Note: the PDK is modified. The flow below ran on IHP SG13G2 with a modified .lib file, in which the cells' delays, pin capacitances and power were randomly rescaled. The results are therefore not those of the original IHP SG13G2. The other PDK files (.lef, .gds, wire RC) are unchanged.

===== config.mk =====
export PLATFORM = ihp-sg13g2
export DESIGN_NAME = ac_alu_unit_flat
export DESIGN_NICKNAME = d
export VERILOG_FILES = /design/src/rtl/ac_alu_unit_if.sv /design/src/rtl/ac_alu_unit.sv /design/src/flat_wrapper.sv
export SDC_FILE = /design/constraint.sdc
export NUM_CORES = 1
export LEC_CHECK = 0
export ABC_AREA = 1
export BUFFER_PORTS_ARGS = -buffer_cell sg13g2_buf_1
export CAP_MARGIN = 20
export CORE_MARGIN = 18
export CORE_UTILIZATION = 40
export CTS_BUF_LIST = sg13g2_buf_4 sg13g2_buf_8
export CTS_CLUSTER_SIZE = 5
export DETAILED_ROUTE_END_ITERATION = 8
export GPL_TIMING_DRIVEN = 0
export LIB_FILES = /design/modified/sg13g2_stdcell_typ_1p20V_25C.lib
export PLACE_DENSITY_LB_ADDON = 0.15
export SYNTH_ARGS = -nofsm -noshare
export SYNTH_HDL_FRONTEND = slang
export SYNTH_SLANG_ARGS = --single-unit

===== constraint.sdc =====
create_clock -name clk -period 1.4 [get_ports clk]
set_input_delay 0.07 -clock clk [delete_from_list [all_inputs] [get_ports clk]]
set_output_delay 0.07 -clock clk [all_outputs]
set_load 0.02 [all_outputs]

===== src/rtl/ac_alu_unit_if.sv =====
// ac_alu_unit_if: controller <-> accumulator datapath connection.
//   master : controller side (drives dr_in, alu_sel, AC/E strobes;
//            samples ac_out, e_out and combinational status)
//   slave  : ac_alu_unit side
// ovf_sticky exists only when ALU_STICKY_OVF_EN is defined.
interface ac_alu_unit_if #(
  parameter int WIDTH = 16
);
  logic [WIDTH-1:0] dr_in;
  logic [2:0]       alu_sel;
  logic             ac_ld;
  logic             ac_inr;
  logic             ac_clr;
  logic             e_cmp;
  logic             e_clr;
  logic [WIDTH-1:0] ac_out;
  logic             e_out;
  logic             co;
  logic             z;
  logic             n;
  logic             ovf;
`ifdef ALU_STICKY_OVF_EN
  logic             ovf_sticky;
`endif

  modport master (
    output dr_in, alu_sel, ac_ld, ac_inr, ac_clr, e_cmp, e_clr,
`ifdef ALU_STICKY_OVF_EN
    input  ovf_sticky,
`endif
    input  ac_out, e_out, co, z, n, ovf
  );

  modport slave (
    input  dr_in, alu_sel, ac_ld, ac_inr, ac_clr, e_cmp, e_clr,
`ifdef ALU_STICKY_OVF_EN
    output ovf_sticky,
`endif
    output ac_out, e_out, co, z, n, ovf
  );
endinterface


===== src/rtl/ac_alu_unit.sv =====
// ac_alu_unit: accumulator (AC) and extend bit (E) of the basic computer,
// plus the ALU that feeds them.
// Ports:
//   clk   rising-edge clock
//   rst   asynchronous active-high reset (clears AC, E, sticky flag)
//   bus   ac_alu_unit_if.slave: dr_in, alu_sel, ac_ld/ac_inr/ac_clr,
//         e_cmp/e_clr in; ac_out, e_out, co/z/n/ovf status out
// Optional feature: define ALU_STICKY_OVF_EN to add bus.ovf_sticky, a flag
// set by any overflowing ADD load and cleared only by ac_clr or rst.
// Status outputs are purely combinational so the controller can sample
// them in the same cycle it asserts the strobes.
module ac_alu_unit #(
  parameter int WIDTH = 16
) (
  input  logic         clk,
  input  logic         rst,
  ac_alu_unit_if.slave bus
);

  localparam logic [2:0] OP_ADD  = 3'b000;
  localparam logic [2:0] OP_AND  = 3'b001;
  localparam logic [2:0] OP_PASS = 3'b010;
  localparam logic [2:0] OP_CMA  = 3'b011;
  localparam logic [2:0] OP_CIR  = 3'b100;
  localparam logic [2:0] OP_CIL  = 3'b101;

  logic [WIDTH-1:0] ac_reg, ac_next;
  logic             e_reg, e_next;

  logic [WIDTH-1:0] and_vec, cma_vec;
  logic [WIDTH-1:0] res;
  logic             co_w, ovf_w;
  logic             e_alu;        // E value produced by ADD/CIR/CIL
  logic             e_alu_valid;  // op produces an E value

  // Bitwise logic-unit slices.
  genvar gi;
  generate
    for (gi = 0; gi < WIDTH; gi++) begin : g_logic
      assign and_vec[gi] = ac_reg[gi] & bus.dr_in[gi];
      assign cma_vec[gi] = ~ac_reg[gi];
    end
  endgenerate

  always_comb begin
    res         = ac_reg;
    co_w        = 1'b0;
    ovf_w       = 1'b0;
    e_alu       = e_reg;
    e_alu_valid = 1'b0;
    case (bus.alu_sel)
      OP_ADD: begin
        {co_w, res} = {1'b0, ac_reg} + {1'b0, bus.dr_in};
        // Signed overflow: operands agree in sign, result does not.
        ovf_w       = (ac_reg[WIDTH-1] == bus.dr_in[WIDTH-1]) &&
                      (res[WIDTH-1] != ac_reg[WIDTH-1]);
        e_alu       = co_w;
        e_alu_valid = 1'b1;
      end
      OP_AND:  res = and_vec;
      OP_PASS: res = bus.dr_in;
      OP_CMA:  res = cma_vec;
      OP_CIR: begin
        res         = {e_reg, ac_reg[WIDTH-1:1]};
        e_alu       = ac_reg[0];
        e_alu_valid = 1'b1;
      end
      OP_CIL: begin
        res         = {ac_reg[WIDTH-2:0], e_reg};
        e_alu       = ac_reg[WIDTH-1];
        e_alu_valid = 1'b1;
      end
      default: res = ac_reg;  // 110 reserved, 111 idle: pass AC through
    endcase
  end

  always_comb begin
    if (bus.ac_clr)      ac_next = '0;
    else if (bus.ac_ld)  ac_next = res;
    else if (bus.ac_inr) ac_next = ac_reg + WIDTH'(1);
    else                 ac_next = ac_reg;
  end

  // e_clr/e_cmp win over an E-producing load; AC still loads that cycle.
  always_comb begin
    if (bus.e_clr)                      e_next = 1'b0;
    else if (bus.e_cmp)                 e_next = ~e_reg;
    else if (bus.ac_ld && e_alu_valid)  e_next = e_alu;
    else                                e_next = e_reg;
  end

  always_ff @(posedge clk or posedge rst) begin
    if (rst) begin
      ac_reg <= '0;
      e_reg  <= 1'b0;
    end else begin
      ac_reg <= ac_next;
      e_reg  <= e_next;
    end
  end

`ifdef ALU_STICKY_OVF_EN
  logic sticky_reg, sticky_next;

  // ac_clr beats a same-edge set.
  always_comb begin
    if (bus.ac_clr)                                         sticky_next = 1'b0;
    else if (bus.ac_ld && (bus.alu_sel == OP_ADD) && ovf_w) sticky_next = 1'b1;
    else                                                    sticky_next = sticky_reg;
  end

  always_ff @(posedge clk or posedge rst) begin
    if (rst) sticky_reg <= 1'b0;
    else     sticky_reg <= sticky_next;
  end

  assign bus.ovf_sticky = sticky_reg;
`endif

  assign bus.ac_out = ac_reg;
  assign bus.e_out  = e_reg;
  assign bus.co     = co_w;
  assign bus.ovf    = ovf_w;
  assign bus.z      = (res == '0);
  assign bus.n      = res[WIDTH-1];

endmodule


===== src/flat_wrapper.sv =====
// flat-port wrapper written by rule: the top's interface ports become plain ports
module ac_alu_unit_flat 
#(
  parameter int WIDTH = 16
)
  (clk, rst, bus_dr_in, bus_alu_sel, bus_ac_ld, bus_ac_inr, bus_ac_clr, bus_e_cmp, bus_e_clr, bus_ac_out, bus_e_out, bus_co, bus_z, bus_n, bus_ovf);
  ac_alu_unit_if #(.WIDTH(WIDTH)) bus_i ();
  input  logic clk;
  input  logic rst;
  input wire logic [$bits(bus_i.dr_in)-1:0] bus_dr_in;
  input wire logic [$bits(bus_i.alu_sel)-1:0] bus_alu_sel;
  input wire logic [$bits(bus_i.ac_ld)-1:0] bus_ac_ld;
  input wire logic [$bits(bus_i.ac_inr)-1:0] bus_ac_inr;
  input wire logic [$bits(bus_i.ac_clr)-1:0] bus_ac_clr;
  input wire logic [$bits(bus_i.e_cmp)-1:0] bus_e_cmp;
  input wire logic [$bits(bus_i.e_clr)-1:0] bus_e_clr;
  output wire logic [$bits(bus_i.ac_out)-1:0] bus_ac_out;
  output wire logic [$bits(bus_i.e_out)-1:0] bus_e_out;
  output wire logic [$bits(bus_i.co)-1:0] bus_co;
  output wire logic [$bits(bus_i.z)-1:0] bus_z;
  output wire logic [$bits(bus_i.n)-1:0] bus_n;
  output wire logic [$bits(bus_i.ovf)-1:0] bus_ovf;
  assign bus_i.dr_in = bus_dr_in;
  assign bus_i.alu_sel = bus_alu_sel;
  assign bus_i.ac_ld = bus_ac_ld;
  assign bus_i.ac_inr = bus_ac_inr;
  assign bus_i.ac_clr = bus_ac_clr;
  assign bus_i.e_cmp = bus_e_cmp;
  assign bus_i.e_clr = bus_e_clr;
  assign bus_ac_out = bus_i.ac_out;
  assign bus_e_out = bus_i.e_out;
  assign bus_co = bus_i.co;
  assign bus_z = bus_i.z;
  assign bus_n = bus_i.n;
  assign bus_ovf = bus_i.ovf;
  ac_alu_unit #(.WIDTH(WIDTH)) u_core (.clk(clk), .rst(rst), .bus(bus_i));
endmodule

===== ihp-sg13g2_excerpts/config.mk =====
# From ihp-sg13g2/config.mk (excerpt)
# The design's config.mk overrides what is set with ?=.
export DONT_USE_CELLS += \
sg13g2_lgcp_1 \
sg13g2_sighold \
sg13g2_slgcp_1 \
sg13g2_dfrbp_2
export MIN_ROUTING_LAYER    ?= Metal2
export MAX_ROUTING_LAYER    ?= Metal5

===== ihp-sg13g2_excerpts/tech.lef =====
# From ihp-sg13g2/lef/sg13g2_tech.lef (excerpt)
LAYER Metal2
  TYPE ROUTING ;
  DIRECTION VERTICAL ;
  PITCH 0.48 ;
  WIDTH 0.20 ;
END Metal2
LAYER Metal3
  TYPE ROUTING ;
  DIRECTION HORIZONTAL ;
  PITCH 0.42 ;
  WIDTH 0.20 ;
END Metal3
LAYER Metal4
  TYPE ROUTING ;
  DIRECTION VERTICAL ;
  PITCH 0.48 ;
  WIDTH 0.20 ;
END Metal4
LAYER Metal5
  TYPE ROUTING ;
  DIRECTION HORIZONTAL ;
  PITCH 0.42 ;
  WIDTH 0.20 ;
END Metal5
# From ihp-sg13g2/lef/sg13g2_stdcell.lef (excerpt)
SITE CoreSite
  CLASS CORE ;
  SIZE 0.48 BY 3.78 ;
END CoreSite

===== ihp-sg13g2_excerpts/setRC.tcl =====
# From ihp-sg13g2/setRC.tcl (excerpt)
# kohm/um and pF/um, for estimates until the routed wires are extracted.
set_layer_rc -layer Metal2 -resistance 2.53519E-03 -capacitance 1.69121E-04
set_layer_rc -layer Metal3 -resistance 1.54329E-03 -capacitance 1.82832E-04
set_layer_rc -layer Metal4 -resistance 6.31424E-04 -capacitance 1.66454E-04
set_layer_rc -layer Metal5 -resistance 6.84051E-04 -capacitance 8.57431E-05
set_wire_rc -signal -resistance 2.07259E-03 -capacitance 1.73072E-04
set_wire_rc -clock -resistance 2.48603E-03 -capacitance 1.44812E-04

===== ihp-sg13g2_excerpts/modified/cells.lib =====
/* modified .lib: these are not the original PDK's values */
/* Excerpt of the modified library that the flow read. Cells: for some kinds of gate, the type with
   the most total area after synthesis. It also covers part of the worst setup path after layout.
   Delay tables are given for some arcs of that path, cut to the rows and columns near its slews and
   loads. Of an arc's conditions, only those that set its delay on the path are kept. Further tables
   are examples, with their first few index points only. Everything else is left out. */
/* /design/modified/sg13g2_stdcell_typ_1p20V_25C.lib (modified) */
library (sg13g2_stdcell_typ_1p20V_25C) {
  delay_model : table_lookup;
  capacitive_load_unit (1,pf);
  leakage_power_unit : "1pW";
  time_unit : "1ns";
  voltage_unit : "1V";
  nom_voltage : 1.2;
  power_lut_template (POWER_7x7ds1) {
    variable_1 : input_transition_time;
    variable_2 : total_output_net_capacitance;
  }
  lu_table_template (TIMING_DELAY_7x7ds1) {
    variable_1 : input_net_transition;
    variable_2 : total_output_net_capacitance;
  }
  power_lut_template (passive_POWER_7x1ds1) {
    variable_1 : input_transition_time;
  }
  cell (sg13g2_a21oi_1) {
    area : 9.072;
    cell_leakage_power : 52.6594;
    pin (Y) {
      direction : "output";
      function : "!((A1*A2)+B1)";
      max_capacitance : 0.3;
      timing () {
        related_pin : "A1";
        timing_sense : negative_unate;
        timing_type : combinational;
        cell_rise (TIMING_DELAY_7x7ds1) {
          index_1 ("0.0186, 0.0966");
          index_2 ("0.001, 0.0234");
          values ( \
            "0.0337753, 0.128666", \
            "0.0523064, 0.152037" \
          );
        }
      }
      internal_power () {
        related_pin : "B1";
        rise_power (POWER_7x7ds1) {
          index_1 ("0.0186, 0.0966, 0.174");
          index_2 ("0.001, 0.0234");
          values ( \
            "0.0040568, 0.00486621", \
            "0.00394927, 0.00441602", \
            "0.00422784, 0.00427754" \
          );
        }
      }
    }
    pin (A1) {
      direction : "input";
      capacitance : 0.00253169;
      rise_capacitance : 0.00250817;
      fall_capacitance : 0.00255521;
    }
    pin (A2) {
      direction : "input";
      capacitance : 0.00256157;
      rise_capacitance : 0.00260049;
      fall_capacitance : 0.00252265;
    }
    pin (B1) {
      direction : "input";
      capacitance : 0.00241776;
      rise_capacitance : 0.00247699;
      fall_capacitance : 0.00235854;
    }
  }
  cell (sg13g2_and3_1) {
    area : 12.7008;
    cell_leakage_power : 74.7976;
    pin (X) {
      direction : "output";
      function : "(A*B*C)";
      max_capacitance : 0.3;
      timing () {
        related_pin : "A";
        timing_sense : positive_unate;
        timing_type : combinational;
        cell_rise (TIMING_DELAY_7x7ds1) {
          index_1 ("0.0186, 0.0966, 0.174");
          index_2 ("0.001, 0.0234, 0.039");
          values ( \
            "0.0620313, 0.114201, 0.144535", \
            "0.083973, 0.136494, 0.167028", \
            "0.0999458, 0.153526, 0.184075" \
          );
        }
      }
    }
    pin (A) {
      direction : "input";
      capacitance : 0.00197786;
      rise_capacitance : 0.00197231;
      fall_capacitance : 0.00198341;
    }
    pin (B) {
      direction : "input";
      capacitance : 0.00196124;
      rise_capacitance : 0.00199409;
      fall_capacitance : 0.00192839;
    }
    pin (C) {
      direction : "input";
      capacitance : 0.00196753;
      rise_capacitance : 0.00200976;
      fall_capacitance : 0.00192531;
    }
  }
  cell (sg13g2_buf_1) {
    area : 7.2576;
    cell_leakage_power : 71.7061;
    pin (X) {
      direction : "output";
      function : "A";
      max_capacitance : 0.3;
    }
    pin (A) {
      direction : "input";
      capacitance : 0.00192388;
      rise_capacitance : 0.00194882;
      fall_capacitance : 0.00189894;
    }
  }
  cell (sg13g2_buf_16) {
    area : 45.36;
    pin (X) {
      direction : "output";
      function : "A";
      max_capacitance : 4.8;
      timing () {
        related_pin : "A";
        timing_sense : positive_unate;
        timing_type : combinational;
        cell_rise (TIMING_DELAY_7x7ds1) {
          index_1 ("0.0186, 0.0966");
          index_2 ("0.001, 0.3744");
          values ( \
            "0.0369399, 0.0857617", \
            "0.0617826, 0.111392" \
          );
        }
      }
    }
    pin (A) {
      direction : "input";
      capacitance : 0.0144924;
      rise_capacitance : 0.0147354;
      fall_capacitance : 0.0142494;
    }
  }
  cell (sg13g2_dfrbpq_1) {
    area : 48.9888;
    cell_leakage_power : 234.837;
    pin (Q) {
      direction : "output";
      function : "IQ";
      max_capacitance : 0.3;
    }
    pin (CLK) {
      direction : "input";
      capacitance : 0.0026035;
      rise_capacitance : 0.00279119;
      fall_capacitance : 0.00238453;
      internal_power () {
        rise_power (passive_POWER_7x1ds1) {
          index_1 ("0.0186, 0.0966");
          values ( \
            "0.0146922, 0.0141785" \
          );
        }
      }
    }
    pin (D) {
      direction : "input";
      capacitance : 0.00133444;
      rise_capacitance : 0.00132496;
      fall_capacitance : 0.00134394;
    }
    pin (RESET_B) {
      direction : "input";
      capacitance : 0.00478146;
      rise_capacitance : 0.00479079;
      fall_capacitance : 0.00477368;
    }
    ff (IQ,IQN) {
      clear : "RESET_B'";
      clocked_on : "CLK";
      next_state : "D";
    }
  }
  cell (sg13g2_dfrbpq_2) {
    area : 50.8032;
    pin (Q) {
      direction : "output";
      function : "IQ";
      max_capacitance : 0.6;
      timing () {
        related_pin : "CLK";
        timing_sense : non_unate;
        timing_type : rising_edge;
        cell_rise (TIMING_DELAY_7x7ds1) {
          index_1 ("0.0186, 0.0966");
          index_2 ("0.001, 0.0468");
          values ( \
            "0.11891, 0.169864", \
            "0.14557, 0.196517" \
          );
        }
      }
    }
    pin (CLK) {
      direction : "input";
      capacitance : 0.00261232;
      rise_capacitance : 0.00280033;
      fall_capacitance : 0.00239297;
    }
    pin (D) {
      direction : "input";
      capacitance : 0.00133788;
      rise_capacitance : 0.00132853;
      fall_capacitance : 0.00134725;
    }
    pin (RESET_B) {
      direction : "input";
      capacitance : 0.00482288;
      rise_capacitance : 0.00483262;
      fall_capacitance : 0.00481476;
    }
    ff (IQ,IQN) {
      clear : "RESET_B'";
      clocked_on : "CLK";
      next_state : "D";
    }
  }
  cell (sg13g2_inv_1) {
    area : 5.4432;
    cell_leakage_power : 28.9815;
    pin (Y) {
      direction : "output";
      function : "!(A)";
      max_capacitance : 0.3;
    }
    pin (A) {
      direction : "input";
      capacitance : 0.00283878;
      rise_capacitance : 0.00289001;
      fall_capacitance : 0.00278755;
    }
  }
  cell (sg13g2_inv_8) {
    area : 18.144;
    pin (Y) {
      direction : "output";
      function : "!(A)";
      max_capacitance : 2.4;
      timing () {
        related_pin : "A";
        timing_sense : negative_unate;
        timing_type : combinational;
        cell_fall (TIMING_DELAY_7x7ds1) {
          index_1 ("0.0186, 0.0966, 0.174");
          index_2 ("0.001, 0.1872");
          values ( \
            "0.0165746, 0.075207", \
            "0.0323282, 0.122601", \
            "0.0402685, 0.157905" \
          );
        }
      }
    }
    pin (A) {
      direction : "input";
      capacitance : 0.0222262;
      rise_capacitance : 0.0226236;
      fall_capacitance : 0.0218288;
    }
  }
  cell (sg13g2_nand2_1) {
    area : 7.2576;
    cell_leakage_power : 76.3709;
    pin (Y) {
      direction : "output";
      function : "!(A*B)";
      max_capacitance : 0.3;
    }
    pin (A) {
      direction : "input";
      capacitance : 0.00303023;
      rise_capacitance : 0.00307402;
      fall_capacitance : 0.00298643;
    }
    pin (B) {
      direction : "input";
      capacitance : 0.00312703;
      rise_capacitance : 0.00325083;
      fall_capacitance : 0.00300321;
    }
  }
  cell (sg13g2_nand2_2) {
    area : 10.8864;
    pin (Y) {
      direction : "output";
      function : "!(A*B)";
      max_capacitance : 0.6;
      timing () {
        related_pin : "B";
        timing_sense : negative_unate;
        timing_type : combinational;
        cell_fall (TIMING_DELAY_7x7ds1) {
          index_1 ("0.0186, 0.0966, 0.174");
          index_2 ("0.001, 0.0468");
          values ( \
            "0.0368938, 0.146504", \
            "0.063091, 0.187168", \
            "0.0777989, 0.221873" \
          );
        }
      }
    }
    pin (A) {
      direction : "input";
      capacitance : 0.0058712;
      rise_capacitance : 0.00596843;
      fall_capacitance : 0.00577398;
    }
    pin (B) {
      direction : "input";
      capacitance : 0.00599879;
      rise_capacitance : 0.00624993;
      fall_capacitance : 0.00574765;
    }
  }
  cell (sg13g2_nor2_1) {
    area : 7.2576;
    cell_leakage_power : 53.071;
    pin (Y) {
      direction : "output";
      function : "!(A+B)";
      max_capacitance : 0.3;
      internal_power () {
        related_pin : "B";
        rise_power (POWER_7x7ds1) {
          index_1 ("0.0186, 0.0966, 0.174");
          index_2 ("0.001, 0.0234");
          values ( \
            "0.0033279, 0.00395035", \
            "0.00320362, 0.00357298", \
            "0.00343319, 0.00354003" \
          );
        }
      }
    }
    pin (A) {
      direction : "input";
      capacitance : 0.00243254;
      rise_capacitance : 0.00240974;
      fall_capacitance : 0.00245534;
    }
    pin (B) {
      direction : "input";
      capacitance : 0.00233525;
      rise_capacitance : 0.00239422;
      fall_capacitance : 0.00227627;
    }
  }
  cell (sg13g2_nor2_2) {
    area : 10.8864;
    pin (Y) {
      direction : "output";
      function : "!(A+B)";
      max_capacitance : 0.3;
      timing () {
        related_pin : "B";
        timing_sense : negative_unate;
        timing_type : combinational;
        cell_rise (TIMING_DELAY_7x7ds1) {
          index_1 ("0.0186, 0.0966, 0.174");
          index_2 ("0.001, 0.0234, 0.039");
          values ( \
            "0.0248487, 0.0794538, 0.11598", \
            "0.0412679, 0.106594, 0.14394", \
            "0.0497168, 0.12929, 0.16994" \
          );
        }
      }
    }
    pin (A) {
      direction : "input";
      capacitance : 0.00464266;
      rise_capacitance : 0.00460608;
      fall_capacitance : 0.00467923;
    }
    pin (B) {
      direction : "input";
      capacitance : 0.00448346;
      rise_capacitance : 0.0046009;
      fall_capacitance : 0.00436601;
    }
  }
  cell (sg13g2_o21ai_1) {
    area : 9.072;
    cell_leakage_power : 93.7136;
    pin (Y) {
      direction : "output";
      function : "!((A1+A2)*B1)";
      max_capacitance : 0.3;
      timing () {
        related_pin : "A1";
        timing_sense : negative_unate;
        timing_type : combinational;
        cell_rise (TIMING_DELAY_7x7ds1) {
          index_1 ("0.0186, 0.0966, 0.174");
          index_2 ("0.001, 0.0234");
          values ( \
            "0.0768677, 0.257171", \
            "0.109651, 0.294437", \
            "0.130967, 0.32633" \
          );
        }
      }
    }
    pin (A1) {
      direction : "input";
      capacitance : 0.00266352;
      rise_capacitance : 0.0027367;
      fall_capacitance : 0.00259035;
    }
    pin (A2) {
      direction : "input";
      capacitance : 0.00263907;
      rise_capacitance : 0.00278676;
      fall_capacitance : 0.00249139;
    }
    pin (B1) {
      direction : "input";
      capacitance : 0.00253561;
      rise_capacitance : 0.0026067;
      fall_capacitance : 0.00246452;
    }
  }
  cell (sg13g2_xnor2_1) {
    area : 14.5152;
    pin (Y) {
      direction : "output";
      function : "!(A^B)";
      max_capacitance : 0.3;
      timing () {
        related_pin : "B";
        timing_sense : positive_unate;
        timing_type : combinational;
        when : "A";
        cell_fall (TIMING_DELAY_7x7ds1) {
          index_1 ("0.0186, 0.0966");
          index_2 ("0.001, 0.0234");
          values ( \
            "0.0848891, 0.192564", \
            "0.12267, 0.233193" \
          );
        }
      }
    }
    pin (A) {
      direction : "input";
      capacitance : 0.00528448;
      rise_capacitance : 0.00531568;
      fall_capacitance : 0.00525328;
    }
    pin (B) {
      direction : "input";
      capacitance : 0.00478301;
      rise_capacitance : 0.00480303;
      fall_capacitance : 0.00476299;
    }
  }
  cell (sg13g2_xor2_1) {
    area : 14.5152;
    cell_leakage_power : 166.335;
    pin (X) {
      direction : "output";
      function : "(A^B)";
      max_capacitance : 0.3;
    }
    pin (A) {
      direction : "input";
      capacitance : 0.00540055;
      rise_capacitance : 0.00546483;
      fall_capacitance : 0.00533627;
    }
    pin (B) {
      direction : "input";
      capacitance : 0.00482747;
      rise_capacitance : 0.00490376;
      fall_capacitance : 0.00475118;
    }
  }
}

(results with the modified .lib)
After elaboration in Yosys (flattened, before gate mapping)
Index checks and enable logic that the tools add are counted.
{"block": "word_totals", "in_bits": 26, "ff_bits": 17, "output_inout_bits": 21}
{"block": "op_classes", "muxes": 11, "bitwise_logic": 33, "n_reduce_logical": 9, "n_eq_ne": 7, "add_sub_neg": 2}
{"op": "16-bit case mux with 6 select lines", "n": 1}
{"op": "16-bit 2-to-1 mux", "n": 3}
{"op": "16-bit by 16-bit adder with 17-bit output", "n": 1}
{"op": "1-bit inverter", "n": 17}
{"op": "16-bit by 1-bit adder with 16-bit output (second input constant)", "n": 1}
{"op": "1-bit bitwise AND", "n": 16}
{"op": "16-bit zero test", "n": 1}
{"op": "3-bit by 2-bit equality test with 1-bit output (second input constant)", "n": 2}
{"op": "3-bit equality test (second input constant)", "n": 2}
{"op": "1-bit 2-to-1 mux", "n": 6}
{"op": "3-bit nonzero test", "n": 2}
{"op": "5-bit nonzero test", "n": 1}
{"op": "3-bit by 1-bit equality test with 1-bit output (second input constant)", "n": 1}
{"op": "3-bit zero test", "n": 1}
{"op": "1-bit case mux with 3 select lines", "n": 1}
{"op": "3-bit OR reduction", "n": 1}
{"op": "1-bit logical AND", "n": 2}
{"op": "2-bit AND reduction", "n": 1}
{"op": "1-bit equality test", "n": 1}
{"op": "1-bit inequality test", "n": 1}

Logic depth before layout (Yosys ltp)
{"block": "depth", "ltp_word": 7, "ltp_mapped": 23, "mapped_depth_nobuf": 22}

Worst setup path after synthesis
Ideal clock, no wire load.
{"block": "synth_timing", "kind": "register to output", "start": "register u_core.ac_reg[0], in the netlist u_core.bus.ac_out[0]", "end": "output bus_z", "path_stages_with_launch": 22, "t_arrival_ps": 1444, "n_path_buf": 2, "setup_slack_ps": -114, "cell_sequence": "dfrbpq_1 -> buf_16 -> and2_1 -> buf_2 -> a21oi_1 -> a21oi_2 -> a21oi_2 -> a21oi_2 -> a21oi_1 -> nor2b_2 -> a21oi_1 -> nor2b_2 -> a21oi_1 -> nor2b_2 -> a21oi_1 -> nor2b_1 -> a21oi_2 -> nor3_1 -> inv_1 -> a21oi_2 -> inv_1 -> nor3_1"}
{"block": "synth_via", "elab_chain_len": 3}
{"item": "start: declaration", "line_no": "ac_alu_unit.sv:27", "rtl": "logic [WIDTH-1:0] ac_reg, ac_next;"}
{"item": "start signal: assignment", "line_no": "ac_alu_unit.sv:97", "rtl": "ac_reg <= ac_next;"}
{"item": "16-bit by 16-bit adder with 17-bit output", "line_no": "ac_alu_unit.sv:53", "rtl": "{co_w, res} = {1'b0, ac_reg} + {1'b0, bus.dr_in};"}
{"item": "16-bit case mux with 6 select lines", "line_no": "ac_alu_unit.sv:51", "rtl": "case (bus.alu_sel)"}
{"item": "via bus_n", "line_no": "flat_wrapper.sv:21", "rtl": "output wire logic [$bits(bus_i.n)-1:0] bus_n;"}
{"item": "16-bit zero test", "line_no": "ac_alu_unit.sv:124", "rtl": "assign bus.z = (res == '0);"}
{"item": "end: declaration", "line_no": "flat_wrapper.sv:20", "rtl": "output wire logic [$bits(bus_i.z)-1:0] bus_z;"}
The timed path passes the listed nets, and every way through them passes these cells.

Worst setup path in the final report
{"block": "layout_timing", "start": "register u_core.ac_reg[0], in the netlist u_core.bus.ac_out[0]", "end": "register u_core.ac_reg[15], in the netlist u_core.bus.ac_out[15]"}
{"block": "layout_via", "elab_chain_len": 4}
{"item": "16-bit by 16-bit adder with 17-bit output / 16-bit by 1-bit adder with 16-bit output (equally long branches)", "line_no": "ac_alu_unit.sv:53, ac_alu_unit.sv:80"}
{"item": "16-bit case mux with 6 select lines / 16-bit 2-to-1 mux (equally long branches)", "line_no": "ac_alu_unit.sv:51, ac_alu_unit.sv:80"}
{"item": "16-bit 2-to-1 mux *", "line_no": "ac_alu_unit.sv:79", "rtl": "else if (bus.ac_ld) ac_next = res;"}
{"item": "16-bit 2-to-1 mux *", "line_no": "ac_alu_unit.sv:78", "rtl": "if (bus.ac_clr) ac_next = '0;"}
Mark *: on every way between the ends. The rest lies on a longest branch, timed or not. The select of a mux whose other input is x is not followed.
A chain may end at the register's enable or synchronous reset.

Cells and area after synthesis, for the excerpt's cell types
{"lib_cell": "dfrbpq_1", "n": 17, "total_area_um2": 832.8}
{"lib_cell": "nor2_1", "n": 87, "total_area_um2": 631.4}
{"lib_cell": "a21oi_1", "n": 54, "total_area_um2": 489.9}
{"lib_cell": "inv_1", "n": 59, "total_area_um2": 321.1}
{"lib_cell": "nand2_1", "n": 35, "total_area_um2": 254.0}
{"lib_cell": "buf_1", "n": 21, "total_area_um2": 152.4}
{"lib_cell": "xor2_1", "n": 8, "total_area_um2": 116.1}
{"lib_cell": "nor2_2", "n": 9, "total_area_um2": 98.0}
{"lib_cell": "nand2_2", "n": 7, "total_area_um2": 76.2}
{"lib_cell": "and3_1", "n": 5, "total_area_um2": 63.5}
{"lib_cell": "buf_16", "n": 1, "total_area_um2": 45.4}
{"lib_cell": "inv_8", "n": 2, "total_area_um2": 36.3}
{"lib_cell": "xnor2_1", "n": 2, "total_area_um2": 29.0}
{"lib_cell": "o21ai_1", "n": 1, "total_area_um2": 9.1}
{"lib_cell": "other types (15)", "n": 126, "total_area_um2": 1307.0}
{"lib_cell": "total", "n": 434, "total_area_um2": 4462.3}

Cell delays on the worst setup path of the routed design
Extracted parasitics: loads include the wires, and delays are computed at the effective capacitance, not at the whole load.
{"block": "layout_path_start", "kind": "register to register", "launch_clock_arrival_ns": 0.1201}
{"lib_cell": "dfrbpq_2", "arc": "CLK->Q", "edges": "rise->rise", "input_wire_delay_ns": 0.0000, "input_transition_ns": 0.0287, "fanout": 2, "output_load_pF": 0.0177, "cell_delay_ns": 0.1408}
{"lib_cell": "buf_16", "arc": "A->X", "edges": "rise->rise", "input_wire_delay_ns": 0.0002, "input_transition_ns": 0.0344, "fanout": 4, "output_load_pF": 0.0419, "cell_delay_ns": 0.0471}
{"lib_cell": "inv_8", "arc": "A->Y", "edges": "rise->fall", "input_wire_delay_ns": 0.0010, "input_transition_ns": 0.0162, "fanout": 3, "output_load_pF": 0.0136, "cell_delay_ns": 0.0200}
{"lib_cell": "nor2_2", "arc": "A->Y", "edges": "fall->rise", "input_wire_delay_ns": 0.0002, "input_transition_ns": 0.0116, "fanout": 2, "output_load_pF": 0.0151, "cell_delay_ns": 0.0632}
{"lib_cell": "nand2_2", "arc": "A->Y", "edges": "rise->fall", "input_wire_delay_ns": 0.0003, "input_transition_ns": 0.0610, "fanout": 2, "output_load_pF": 0.0062, "cell_delay_ns": 0.0570}
{"lib_cell": "buf_2", "arc": "A->X", "edges": "fall->fall", "input_wire_delay_ns": 0.0000, "input_transition_ns": 0.0414, "fanout": 1, "output_load_pF": 0.0067, "cell_delay_ns": 0.0524}
{"lib_cell": "nor2_2", "arc": "B->Y", "edges": "fall->rise", "input_wire_delay_ns": 0.0001, "input_transition_ns": 0.0160, "fanout": 2, "output_load_pF": 0.0138, "cell_delay_ns": 0.0553}
{"lib_cell": "nand2_2", "arc": "A->Y", "edges": "rise->fall", "input_wire_delay_ns": 0.0003, "input_transition_ns": 0.0613, "fanout": 2, "output_load_pF": 0.0086, "cell_delay_ns": 0.0635}
{"lib_cell": "nor2_2", "arc": "B->Y", "edges": "fall->rise", "input_wire_delay_ns": 0.0000, "input_transition_ns": 0.0496, "fanout": 2, "output_load_pF": 0.0111, "cell_delay_ns": 0.0580}
{"lib_cell": "nand2_2", "arc": "A->Y", "edges": "rise->fall", "input_wire_delay_ns": 0.0001, "input_transition_ns": 0.0527, "fanout": 2, "output_load_pF": 0.0094, "cell_delay_ns": 0.0626}
{"lib_cell": "nor2_2", "arc": "B->Y", "edges": "fall->rise", "input_wire_delay_ns": 0.0001, "input_transition_ns": 0.0509, "fanout": 2, "output_load_pF": 0.0114, "cell_delay_ns": 0.0590}
{"lib_cell": "nand2_2", "arc": "A->Y", "edges": "rise->fall", "input_wire_delay_ns": 0.0002, "input_transition_ns": 0.0536, "fanout": 2, "output_load_pF": 0.0083, "cell_delay_ns": 0.0601}
{"lib_cell": "nor2_2", "arc": "B->Y", "edges": "fall->rise", "input_wire_delay_ns": 0.0000, "input_transition_ns": 0.0499, "fanout": 2, "output_load_pF": 0.0211, "cell_delay_ns": 0.0840}
{"lib_cell": "nand2_2", "arc": "B->Y", "edges": "rise->fall", "input_wire_delay_ns": 0.0006, "input_transition_ns": 0.0841, "fanout": 2, "output_load_pF": 0.0114, "cell_delay_ns": 0.0866}
{"lib_cell": "nor2_2", "arc": "B->Y", "edges": "fall->rise", "input_wire_delay_ns": 0.0001, "input_transition_ns": 0.0554, "fanout": 2, "output_load_pF": 0.0117, "cell_delay_ns": 0.0611}
{"lib_cell": "nand2_2", "arc": "A->Y", "edges": "rise->fall", "input_wire_delay_ns": 0.0002, "input_transition_ns": 0.0552, "fanout": 2, "output_load_pF": 0.0122, "cell_delay_ns": 0.0708}
{"lib_cell": "nor2_2", "arc": "B->Y", "edges": "fall->rise", "input_wire_delay_ns": 0.0002, "input_transition_ns": 0.0573, "fanout": 2, "output_load_pF": 0.0105, "cell_delay_ns": 0.0583}
{"lib_cell": "nand2_2", "arc": "A->Y", "edges": "rise->fall", "input_wire_delay_ns": 0.0001, "input_transition_ns": 0.0515, "fanout": 2, "output_load_pF": 0.0090, "cell_delay_ns": 0.0612}
{"lib_cell": "xnor2_1", "arc": "B->Y", "edges": "fall->fall", "input_wire_delay_ns": 0.0001, "input_transition_ns": 0.0481, "fanout": 1, "output_load_pF": 0.0043, "cell_delay_ns": 0.1150}
{"lib_cell": "a21oi_1", "arc": "A1->Y", "edges": "fall->rise", "input_wire_delay_ns": 0.0000, "input_transition_ns": 0.0543, "fanout": 1, "output_load_pF": 0.0053, "cell_delay_ns": 0.0610}
{"lib_cell": "nor2b_2", "arc": "B_N->Y", "edges": "rise->rise", "input_wire_delay_ns": 0.0000, "input_transition_ns": 0.0534, "fanout": 1, "output_load_pF": 0.0073, "cell_delay_ns": 0.0913}
{"lib_cell": "nor2b_2", "arc": "A->Y", "edges": "rise->fall", "input_wire_delay_ns": 0.0001, "input_transition_ns": 0.0383, "fanout": 1, "output_load_pF": 0.0029, "cell_delay_ns": 0.0221}
{"block": "layout_path_end", "t_arrival_ns": 1.5741, "required_time_ns": 1.4417, "setup_slack_ns": -0.1324}

(results with the modified .lib)
==> summary.txt <==
Outcome
  • Outcome: finished with violations
  • Violated checks: negative setup slack

Finish
  • Fin util: 57.6%
  • Final std cells w/o fill: 612
  • Fill cells: 685
  • P&R area growth vs syn: 38.4%
  • Diodes inserted: 0
  • Layout cell share with drive strength beyond 1: 20.8%
  • Layout Nets: 637

Setup path
  • Setup slack, reg-to-reg: -130 ps
  • WS Path Type: flip-flop to flip-flop
  • CP Capture Point: u_core.bus.ac_out[15]$_DFFE_PP0P_
  • R2R depth: 21
  • R2r startpoint: u_core.bus.ac_out[0]$_DFFE_PP0P_
  • CP startpoint: u_core.bus.ac_out[0]$_DFFE_PP0P_
  • Crit path arrival time: 1570 ps
  • Startpoint types: flip-flop
  • CP max FO: 4
  • CP required: 1440 ps
  • Reg-to-Reg End: u_core.bus.ac_out[15]$_DFFE_PP0P_
  • Worst Setup End Kind: flip-flop

Timing
  • Final Skew: 2.56 ps
  • Fmax: 0.653 GHz
  • Final Hold Fails: 0
  • Final Cycle Share: 109%
  • Final Slew Violations: 0
  • RSZ-0062 raised after global routing: true
  • Max-fanout violation count: 0
  • Least-Margin Pin Slew: 366 ps
  • Final setup violation count: 8
  • Normalized max-slew margin: 85.4%
  • Min cycle time layout: 1530 ps
  • Final WS setup: -132 ps

Place
  • Placed Cells incl. Taps: 497
  • RePlAce Congestion: 0.498
  • HPWL after DPL: 9420 um
  • Buffers on Ports: 45

Route
  • Routed WL: 13800 um
  • Pre-antenna DRT Iters: 4
  • Iteration-0 DRC Markers: 253
  • Post-DR vias/cell: 5.80
  • ANT nets after route: 0
  • Drt drc: 0
  • Wire per inst: 22.5 um
  • Vias: 3552

Synthesis
  • Compound-Gate Fraction of Synth Area: 22.0%
  • Syn Nets: 460
  • Post-synthesis sequential area ratio: 18.7%
  • Mux cell area share after synthesis: 0%
  • Top cells by area, synth: dfrbpq_1 19%, nor2_1 14%, a21oi_1 11%
  • Post-synth top area share: 18.7%
  • Warnings, synthesis: 1
  • Area leader, netlist: dfrbpq_1
  • Mapped Avg Cell Area: 10.3 um^2
  • Main combinational cell family by area after synthesis: simple AND/OR/NAND/NOR gates
  • Synthesized area: 0.00446 mm^2
  • Netlist cell types: 29
  • Count of state elements after synthesis: 17
  • Simple-gate area share of the yosys netlist: 41.2%
  • Xor and xnor area share after synthesis: 3.25%
  • Cells after Synth: 434

Pwr
  • LEAKAGE: 268 nW
  • P_sw: 0.635 mW
  • Sequential Power Share: 42.6%
  • Peak supply drop: 6.19 mV
  • Internal power: 1.68 mW
  • PD cells: 375 mW/mm^2
  • Combinational share of power: 44.1%
  • Clk pwr share: 13.3%
  • Switching Fraction: 27.4%

Hold path
  • HP Class: input port to flip-flop

Die
  • Tapcell Cnt: 0
  • I/O pins: 47
  • Initial Util: 41.6%
  • Core footprint: 0.0107 mm^2
  • Row count: 27
  • DIE HEIGHT: 142 um
  • Die Area: 0.0201 mm^2
  • Die width: 142 um

Global route
  • Vias in the first global route: 3460
  • Pin count of the biggest net entering global routing: 9
  • GRT Overall Usage: 9.54%
  • Antenna violations before repair: 0
  • First-pass GRT wire length: 21600 um
  • Overflow after GRT: 0

Clocking
  • Clk sinks: 17
  • CTS tree: done
  • H-tree Lvls: 2
  • Root buffer cell: buf_4
  • Reg clk slew, reported paths: 30 ps
  • CTS buffer count: 5
  • Clock Latency Late Sink: 120 ps
  • Hold-fix buffers at CTS: 0
  • CTS Buffer Depth: 2

Flow run
  • Maxcap violations: 0
[layout make-up]
cell class	count	area, um^2	share of cell area, %
Buffer	29	267	4.32
Clock buffer	5	72.6	1.18
Clock inverter	3	16.3	0.264
Inverter	62	386	6.26
Multi-Input combinational cell	324	3250	52.6
Sequential cell	17	836	13.5
Timing Repair Buffer	172	1350	21.9
[per-layer routing]
layer | vias to the layer above | GRT usage [%] | routed length, um
Metal1 | 1789 | - | -
Metal2 | 1585 | 24.4 | 6950
Metal3 | 176 | 13.9 | 5760
Metal4 | 2 | 1.36 | 1050
Metal5 | - | 0 | 17
[synthesized netlist by cell type (all sizes together)]
master,instances
nor2,96
inv,62
a21oi,60
nand2,42
nor3,34
a22oi,31
buf,31
dfrbpq,17
nor2b,15
nand3,9
xor2,8
nand4,7
and2,6
and3,5
a221oi,4
nand2b,3
xnor2,2
and4,1
o21ai,1
[logic make-up after synthesis]
| family | after synthesis |
|---|---|
| flops | 17 |
| xor+xnor | 10 |
| compound gates | 96 |
| simple gates | 218 |
| buf+inv | 93 |
[power groups by stage]
stage               registers [mW]  logic (mW)  clock network, mW
detailed placement           0.991       0.773                  0
CTS                          0.986       0.941              0.316
floorplan                     1.02       0.552                  0
global route                 0.991        1.11              0.343
global placement             0.990       0.747                  0
finish                       0.987        1.02              0.308
[flip-flops by register name (all words and copies together), names as in the netlist]
signal             count
u_core.bus.ac_out     16
u_core.bus.e_out       1
[layout by cell type (no fill, tap or decap), drive strengths merged]
cell | synthesis | layout
buf | 31 | 206
nor2 | 96 | 96
inv | 62 | 65
a21oi | 60 | 60
nand2 | 42 | 42
nor3 | 34 | 34
a22oi | 31 | 31
dfrbpq | 17 | 17
nor2b | 15 | 15
nand3 | 9 | 9
xor2 | 8 | 8
nand4 | 7 | 7
and2 | 6 | 6
and3 | 5 | 5
a221oi | 4 | 4
nand2b | 3 | 3
xnor2 | 2 | 2
o21ai | 1 | 1
and4 | 1 | 1
[metrics by stage]
stage          area (um^2)  hold WS, ps  TNS, ps  power, mW  setup WS, ps
6_report              6180          138     -572       2.32          -132
5_1_grt               6180          141    -1630       2.44          -244
4_1_cts               6000          136     -814       2.24          -122
3_5_place_dp          4930          250     -775       1.76          -225
3_3_place_gp          4800          252     -484       1.74          -224
2_1_floorplan         4470          206        0       1.57          22.1
[how the worst min path moves through the flow]
stage                                           startpoint                                to  cells past startpoint
after floorplan                                 bus_ac_clr  u_core.bus.ac_out[0]$_DFFE_PP0P_                      3
after global placement    u_core.bus.ac_out[3]$_DFFE_PP0P_                     bus_ac_out[3]                      1
after detailed placement  u_core.bus.ac_out[3]$_DFFE_PP0P_                     bus_ac_out[3]                      1
after CTS                                        bus_e_clr      u_core.bus.e_out$_DFFE_PP0P_                      5
after global routing                             bus_e_clr      u_core.bus.e_out$_DFFE_PP0P_                      5
final                                            bus_e_clr      u_core.bus.e_out$_DFFE_PP0P_                      5
[worst max-delay path, cell delays in order, from the launching register on]
cell      delay, ps
dfrbpq_2        140
buf_16           50
inv_8            20
nor2_2           60
nand2_2          60
buf_2            50
nor2_2           60
nand2_2          60
nor2_2           60
nand2_2          60
nor2_2           60
nand2_2          60
nor2_2           80
nand2_2          90
nor2_2           60
nand2_2          70
nor2_2           60
nand2_2          60
xnor2_1         120
a21oi_1          60
nor2b_2          90
nor2b_2          20
[timing repair]
action,4_1_cts,5_1_grt
setup buffers,117,30
pin swaps,21,37
resized for setup,34,57
gates cloned,0,0
endpoints found under the setup margin,9,14
No activity file was read; power rests on OpenSTA's default activity.
